===== src/rtl/booth_pkg.sv =====
`default_nettype none
// ============================================================================
//  Module      : booth_pkg
//  Description : Shared types, default widths and saturation limit helpers
//                for the Booth product dot-accumulator.
//  Revision    : 1.0  initial release
// ============================================================================
package booth_pkg;

    localparam int DEF_PROD_W = 16;
    localparam int DEF_ACC_W  = 24;

    typedef enum logic [1:0] {
        IDLE = 2'd0,
        ACC  = 2'd1,
        OUT  = 2'd2
    } acc_state_t;

    // Largest positive two's complement value of width w (in the low w bits).
    function automatic logic [63:0] acc_max(input int w);
        return (64'd1 << (w - 1)) - 64'd1;
    endfunction

    // Most negative two's complement value of width w (in the low w bits).
    function automatic logic [63:0] acc_min(input int w);
        return ~acc_max(w);
    endfunction

endpackage
`default_nettype wire


===== src/rtl/booth_dot_accumulator_if.sv =====
`default_nettype none
// ============================================================================
//  Module      : booth_dot_accumulator_if
//  Description : Product input / result output handshake bundle for the
//                dot-accumulator. master = producer+consumer side,
//                slave = accumulator side.
//  Revision    : 1.0  initial release
// ============================================================================
interface booth_dot_accumulator_if
    import booth_pkg::*;
#(
    parameter int PROD_W = DEF_PROD_W,
    parameter int ACC_W  = DEF_ACC_W
) ();

    logic              start;
    logic              in_valid;
    logic              in_ready;
    logic [PROD_W-1:0] in_prod;
    logic              out_valid;
    logic              out_ready;
    logic [ACC_W-1:0]  out_acc;
    logic              out_ovf;
    logic              busy;

    modport master (
        output start, in_valid, in_prod, out_ready,
        input  in_ready, out_valid, out_acc, out_ovf, busy
    );

    modport slave (
        input  start, in_valid, in_prod, out_ready,
        output in_ready, out_valid, out_acc, out_ovf, busy
    );

endinterface
`default_nettype wire


===== src/rtl/booth_dot_accumulator_sat_add.sv =====
`default_nettype none
// ============================================================================
//  Module      : acc_sat_add
//  Description : Combinational signed adder with overflow flag. With macro
//                ACC_SAT_EN defined the sum clamps to the signed limit on
//                overflow; otherwise it wraps modulo 2^ACC_W.
//  Revision    : 1.0  initial release
// ============================================================================
module acc_sat_add
    import booth_pkg::*;
#(
    parameter int ACC_W = DEF_ACC_W
) (
    input  wire logic [ACC_W-1:0] i_a,
    input  wire logic [ACC_W-1:0] i_b,
    output logic      [ACC_W-1:0] o_sum,
    output logic                  o_ovf
);

    logic [ACC_W-1:0] w_raw;

    assign w_raw = i_a + i_b;

    // Overflow when both operands share a sign the raw result does not.
    always_comb begin
        o_ovf = (i_a[ACC_W-1] == i_b[ACC_W-1]) && (w_raw[ACC_W-1] != i_a[ACC_W-1]);
`ifdef ACC_SAT_EN
        if (o_ovf) begin
            o_sum = i_a[ACC_W-1] ? ACC_W'(acc_min(ACC_W)) : ACC_W'(acc_max(ACC_W));
        end else begin
            o_sum = w_raw;
        end
`else
        o_sum = w_raw;
`endif
    end

endmodule
`default_nettype wire


===== src/rtl/booth_dot_accumulator.sv =====
`default_nettype none
// ============================================================================
//  Module      : booth_dot_accumulator
//  Description : Sums TERMS signed products (valid/ready in) into one signed
//                result (valid/ready out) with a sticky overflow flag.
//                Optional clamping on overflow via macro ACC_SAT_EN.
//  Revision    : 1.0  initial release
// ============================================================================
module booth_dot_accumulator
    import booth_pkg::*;
#(
    parameter int PROD_W = DEF_PROD_W,
    parameter int ACC_W  = DEF_ACC_W,
    parameter int TERMS  = 4
) (
    input  wire logic                clk,
    input  wire logic                rst_n,
    booth_dot_accumulator_if.slave   bus
);

    localparam int CNT_W = $clog2(TERMS + 1);

    acc_state_t       r_state;
    acc_state_t       w_state_nxt;

    logic [ACC_W-1:0] r_acc;
    logic [CNT_W-1:0] r_cnt;
    logic             r_ovf;
    logic [ACC_W-1:0] r_out_acc;
    logic             r_out_ovf;

    logic [ACC_W-1:0] w_prod_ext;
    logic [ACC_W-1:0] w_sum;
    logic             w_add_ovf;
    logic             w_last;
    logic             w_clear;
    logic             w_accept;
    logic             w_in_ready;
    logic             w_out_valid;
    logic             w_busy;

    assign w_prod_ext = ACC_W'($signed(bus.in_prod));
    assign w_last     = (r_cnt == CNT_W'(TERMS - 1));

    acc_sat_add #(
        .ACC_W (ACC_W)
    ) u_add (
        .i_a   (r_acc),
        .i_b   (w_prod_ext),
        .o_sum (w_sum),
        .o_ovf (w_add_ovf)
    );

    // State register.
    always_ff @(posedge clk or negedge rst_n) begin
        if (!rst_n) begin
            r_state <= IDLE;
        end else begin
            r_state <= w_state_nxt;
        end
    end

    // Next state, handshake outputs and datapath strobes.
    always_comb begin
        w_state_nxt = r_state;
        w_in_ready  = 1'b0;
        w_out_valid = 1'b0;
        w_busy      = 1'b0;
        w_clear     = 1'b0;
        w_accept    = 1'b0;
        case (r_state)
            IDLE: begin
                if (bus.start) begin
                    w_state_nxt = ACC;
                    w_clear     = 1'b1;
                end
            end
            ACC: begin
                w_in_ready = 1'b1;
                w_busy     = 1'b1;
                w_accept   = bus.in_valid;
                if (bus.in_valid && w_last) begin
                    w_state_nxt = OUT;
                end
            end
            OUT: begin
                w_out_valid = 1'b1;
                w_busy      = 1'b1;
                if (bus.out_ready) begin
                    // A start alongside the result handshake skips IDLE.
                    if (bus.start) begin
                        w_state_nxt = ACC;
                        w_clear     = 1'b1;
                    end else begin
                        w_state_nxt = IDLE;
                    end
                end
            end
            default: begin
                w_state_nxt = IDLE;
            end
        endcase
    end

    // Accumulator, term counter, sticky overflow and result registers.
    always_ff @(posedge clk or negedge rst_n) begin
        if (!rst_n) begin
            r_acc     <= '0;
            r_cnt     <= '0;
            r_ovf     <= 1'b0;
            r_out_acc <= '0;
            r_out_ovf <= 1'b0;
        end else if (w_clear) begin
            r_acc <= '0;
            r_cnt <= '0;
            r_ovf <= 1'b0;
        end else if (w_accept) begin
            r_acc <= w_sum;
            r_cnt <= r_cnt + CNT_W'(1);
            r_ovf <= r_ovf | w_add_ovf;
            if (w_last) begin
                r_out_acc <= w_sum;
                r_out_ovf <= r_ovf | w_add_ovf;
            end
        end
    end

    assign bus.in_ready  = w_in_ready;
    assign bus.out_valid = w_out_valid;
    assign bus.busy      = w_busy;
    assign bus.out_acc   = r_out_acc;
    assign bus.out_ovf   = r_out_ovf;

endmodule
`default_nettype wire


===== src/flat_wrapper.sv =====
// flat-port wrapper written by rule: the top's interface ports become plain ports
module booth_dot_accumulator_flat import booth_pkg::*;
#(
    parameter int PROD_W = DEF_PROD_W,
    parameter int ACC_W  = DEF_ACC_W,
    parameter int TERMS  = 4
)
  (clk, rst_n, bus_start, bus_in_valid, bus_in_prod, bus_out_ready, bus_in_ready, bus_out_valid, bus_out_acc, bus_out_ovf, bus_busy);
  booth_dot_accumulator_if #(.PROD_W(PROD_W), .ACC_W(ACC_W)) bus_i ();
  input  wire logic clk;
  input  wire logic rst_n;
  input wire logic [$bits(bus_i.start)-1:0] bus_start;
  input wire logic [$bits(bus_i.in_valid)-1:0] bus_in_valid;
  input wire logic [$bits(bus_i.in_prod)-1:0] bus_in_prod;
  input wire logic [$bits(bus_i.out_ready)-1:0] bus_out_ready;
  output wire logic [$bits(bus_i.in_ready)-1:0] bus_in_ready;
  output wire logic [$bits(bus_i.out_valid)-1:0] bus_out_valid;
  output wire logic [$bits(bus_i.out_acc)-1:0] bus_out_acc;
  output wire logic [$bits(bus_i.out_ovf)-1:0] bus_out_ovf;
  output wire logic [$bits(bus_i.busy)-1:0] bus_busy;
  assign bus_i.start = bus_start;
  assign bus_i.in_valid = bus_in_valid;
  assign bus_i.in_prod = bus_in_prod;
  assign bus_i.out_ready = bus_out_ready;
  assign bus_in_ready = bus_i.in_ready;
  assign bus_out_valid = bus_i.out_valid;
  assign bus_out_acc = bus_i.out_acc;
  assign bus_out_ovf = bus_i.out_ovf;
  assign bus_busy = bus_i.busy;
  booth_dot_accumulator #(.PROD_W(PROD_W), .ACC_W(ACC_W), .TERMS(TERMS)) u_core (.clk(clk), .rst_n(rst_n), .bus(bus_i));
endmodule

===== config.mk =====
export PLATFORM = ihp-sg13g2
export DESIGN_NAME = booth_dot_accumulator_flat
export DESIGN_NICKNAME = d
export VERILOG_FILES = /design/src/rtl/booth_pkg.sv /design/src/rtl/booth_dot_accumulator_if.sv /design/src/rtl/booth_dot_accumulator_sat_add.sv /design/src/rtl/booth_dot_accumulator.sv /design/src/flat_wrapper.sv
export SDC_FILE = /design/constraint.sdc
export NUM_CORES = 1
export LEC_CHECK = 0
export BUFFER_PORTS_ARGS = -buffer_cell sg13g2_buf_2
export CORE_ASPECT_RATIO = 0.6
export CORE_MARGIN = 22
export CORE_UTILIZATION = 50
export DETAILED_ROUTE_END_ITERATION = 8
export GPL_TIMING_DRIVEN = 0
export PLACE_DENSITY = 0.72
export SLEW_MARGIN = 20
export SYNTH_ARGS = -nofsm -noshare
export SYNTH_HDL_FRONTEND = slang
export SYNTH_HIERARCHICAL = 1
export SYNTH_SLANG_ARGS = --single-unit

===== constraint.sdc =====
create_clock -name clk -period 2.3 [get_ports clk]
set_input_delay 0.23 -clock clk [delete_from_list [all_inputs] [get_ports clk]]
set_output_delay 0.23 -clock clk [all_outputs]
set_load 0.005 [all_outputs]

==> reports/metrics.cfg <==
[global_route]
grt_pass1_vias = 2863
grt_pass1_wl_um = 18440
grt_max_degree = 9
grt_antenna_before_repair = 0
overflow = 0
grt.total_usage = 0.06623

[finish]
layoutNonFillerInstCount = 458
multi_input_area_um2 = 3081
seqCellArea_um2 = 2707
antenna_cells = 0
fill_cells = 645
layout.nets = 480
finalInstanceArea_um2 = 7094
drive_gt1_frac = 0.1725
syn_to_final_growth_pct = 15.58

[floorplanning]
dieArea_um2 = 24280
dieWidth_um = 187.0
io_pins = 49
die_h_um = 129.8
tap_cells = 0
rows = 22
coreArea_um2 = 11860
initial_core_util = 0.5178

[power]
clockPowerShare = 0.122
p_leak_uw = 0.3376
p_sw_frac = 0.2885
power_frac_comb = 0.377
intPower_uw = 3033
max-vdd-ir-drop_mv = 3.770
p_switching_uw = 1230
pwr-share-seq = 0.501
powerDensity_nw_per_um2 = 600.9

[placed_design]
dp_slack_ns = -0.09436
dp.cells = 436
portBuffers = 48
hpwl_um = 9101
place_area_um2 = 6748
gp_congestion = 0.5157

[sta]
setup_ws_ns = 0.01313
maxClockFrequency_mhz = 437.3
finalSetupViolations = 0
period_minus_slack_ns = 2.287
worstMarginPinSlew_ns = 0.3391
fin_crit_sh = 0.9943
fin_skew_ns = 0.004212
drv_fanout = 0
fin_tns_setup_ns = 0
slew_viol_final = 0
finalHoldViolCount = 0
maxSlewHeadroom = 0.8648
rsz0062_at_grt = yes

[worst_setup_path]
slowest_delay_ns = 0.25
crit_chain = xor2_1, nand2_1, nor3_2, o21ai_1, a221oi_1, nor2_2, a221oi_1, nand4_1, o21ai_1, a21oi_2, mux2_1, inv_1, o21ai_1, and2_1
reg2reg_from = u_core/r_acc[11]
required_ns = 2.36
cp.arrival_ns = 2.35
cp_max_fo = 4
end_kind = flop
regToRegSetupSlack_ns = 0.01
timing.rr.end = u_core/r_ovf
worst_path_most_repeated_cell = o21ai_1
criticalPathCategory = flop to flop
r2r_cells = 14
cp_slowest_cell = a221oi_1
start_kind = flop

[yosys]
yosys_warnings = 5
yosysTopAreaCell = dfrbpq_1
synth-seq-cells = 55
syn_inst = 364
post_synth_num_cell_types = 31
synthTopCellsByArea = dfrbpq_1 (44%), a21o_1 (8.1%), mux2_1 (8.0%), xnor2_1 (7.8%), nor2_1 (5.2%)
synth_nets = 385
synth_top_flop_cell = dfrbpq_1
ys_seq_area_frac = 0.4390
avgSynthCellArea_um2 = 16.86
synth.top_cell.area_share = 0.4390
netlist_area_um2 = 6138

[routing]
ant_nets = 0
routed_wl_um = 11810
first_pass_iters = 4
wl_metal3_um = 5942
route.metal4.wl_um = 72
drc = 0
wl_metal2_um = 5795
first_iter_violations = 113
avgViaCountPerCell = 5.913
wl_per_cell_um = 25.79
vias = 2708

[min_path]
min_from = bus_out_ready
holdPathStages = 3
holdPathEnd = u_core/r_state[1]
hold_class = input port to flop

[clock_tree]
holdBufCountCts = 0
cts_tree = done
numClockSinks = 55
clk_latency_ns = 0.18
cts_buffers = 9
htreeDepth = 3
path_clk_slew_ns = 0.03
ctsLongestPathBuffers = 2
cts-root-buf = buf_8

[run]
cap_violations = 0

[run_status]
outcome = finished clean

-- critical path, delay by kind of cell, from the launching register on --
kind                      cells  cell delay, ns
and+or+nand+nor               5            0.66
AOI/OAI and AO/OA             6            0.92
xor gates and xnor gates      1            0.16
muxes                         1            0.15
DFF                           1            0.21
buffers and inverters         1            0.05
-- how the worst max path moves through the flow --
| stage | slack, ns | end | start |
|---|---|---|---|
| 3_5_place_dp | -0.09 | u_core/r_ovf | bus_in_prod[11] |
| 6_report | 0.01 | u_core/r_ovf | u_core/r_acc[11] |
| 5_1_grt | -0.12 | u_core/r_ovf | u_core/r_acc[11] |
| 4_1_cts | 0.02 | u_core/r_ovf | u_core/r_acc[11] |
| 2_1_floorplan | 0.34 | u_core/r_ovf | bus_in_prod[0] |
| 3_3_place_gp | -0.01 | u_core/bus.out_ovf | bus_in_prod[0] |
-- power groups by stage --
| stage | sequential, uW | clock, uW | combinational [uW] |
|---|---|---|---|
| floorplan | 2080 | 0 | 1100 |
| global placement | 2120 | 0 | 1470 |
| detailed placement | 2140 | 0 | 1540 |
| CTS | 2130 | 536 | 1560 |
| global route | 2180 | 566 | 1790 |
| finish | 2130 | 521 | 1610 |
-- metrics by stage --
| stage | utilization | hold slack (ns) | power [uW] |
|---|---|---|---|
| 6_report | 0.5984 | 0.2874 | 4263 |
| 5_1_grt | 0.5984 | 0.2807 | 4530 |
| 4_1_cts | 0.5888 | 0.2740 | 4222 |
| 3_5_place_dp | 0.5692 | 0.3098 | 3680 |
| 3_3_place_gp | 0.5545 | 0.3068 | 3589 |
| 2_1_floorplan | - | 0.3067 | 3181 |
-- Yosys cell counts (all sizes together) (6+ instances only) --
| cell type | count |
|---|---|
| dfrbpq | 55 |
| nor2 | 44 |
| a21o | 39 |
| xnor2 | 33 |
| inv | 32 |
| mux2 | 27 |
| o21ai | 23 |
| a21oi | 17 |
| nand2 | 15 |
| xor2 | 13 |
| and2 | 9 |
| buf | 9 |
| or2 | 8 |
| a221oi | 6 |
-- cells by family (layout without fill, tap and decap cells) --
kind of cell           count (synthesis)  count (layout)  share of synthesized area
AO/OA/AOI/OAI                         88              88                     0.1602
XOR/XNOR                              46              46                     0.1088
buffers and inverters                 41             135                    0.06089
flip-flops                            55              55                     0.4390
multiplexers                          27              27                    0.07981
AND/OR/NAND/NOR                      107             107                     0.1513
-- per-layer routing --
layer	global-route usage	vias to the layer above	share of wire
Metal5	0	-	0
Metal2	0.1433	1224	0.49
Metal1	-	1459	-
Metal4	0	0	0.0061
Metal3	0.1230	25	0.50
-- timing repair --
| item | CTS | global route |
|---|---|---|
| setup buffers | 2 | 10 |
| pin swaps | 2 | 12 |
| endpoints found under the setup margin | 2 | 9 |
| resized for setup | 0 | 10 |
| hold endpoints to repair | 0 | 0 |
-- registers in the layout (all words and copies together), names as in the netlist --
name and count:
u_core/bus.out_acc 24, u_core/r_acc 24, u_core/r_cnt 3, u_core/r_state 2, u_core/bus.out_ovf 1, u_core/r_ovf 1
-- cells in the final DEF (no fill, tap or decap), types with 5 or more instances in the layout --
| cell type | synthesis | routed |
|---|---|---|
| nor2_1 | 44 | 42 |
| buf_8 | 3 | 13 |
| buf_2 | 1 | 50 |
| dfrbpq_2 | 0 | 7 |
| xnor2_1 | 33 | 33 |
| nand2b_1 | 5 | 5 |
| buf_1 | 2 | 36 |
| dfrbpq_1 | 55 | 48 |
| xor2_1 | 13 | 13 |
| a21oi_1 | 16 | 16 |
| a221oi_1 | 6 | 6 |
| and2_1 | 9 | 9 |
| mux2_1 | 27 | 27 |
| inv_1 | 32 | 33 |
| nand2_1 | 15 | 15 |
| a21o_1 | 39 | 39 |
| or2_1 | 8 | 8 |
| o21ai_1 | 23 | 23 |
-- cell type report --
class	instances	area share
clock inverters	1	0.0007673
multi-input cells	268	0.4343
flip-flops and latches	55	0.3816
inverters	32	0.02455
repair buffers	84	0.1008
plain buffers	9	0.02813
clock buffers	9	0.02992
(Power assumes the default switching activity.)
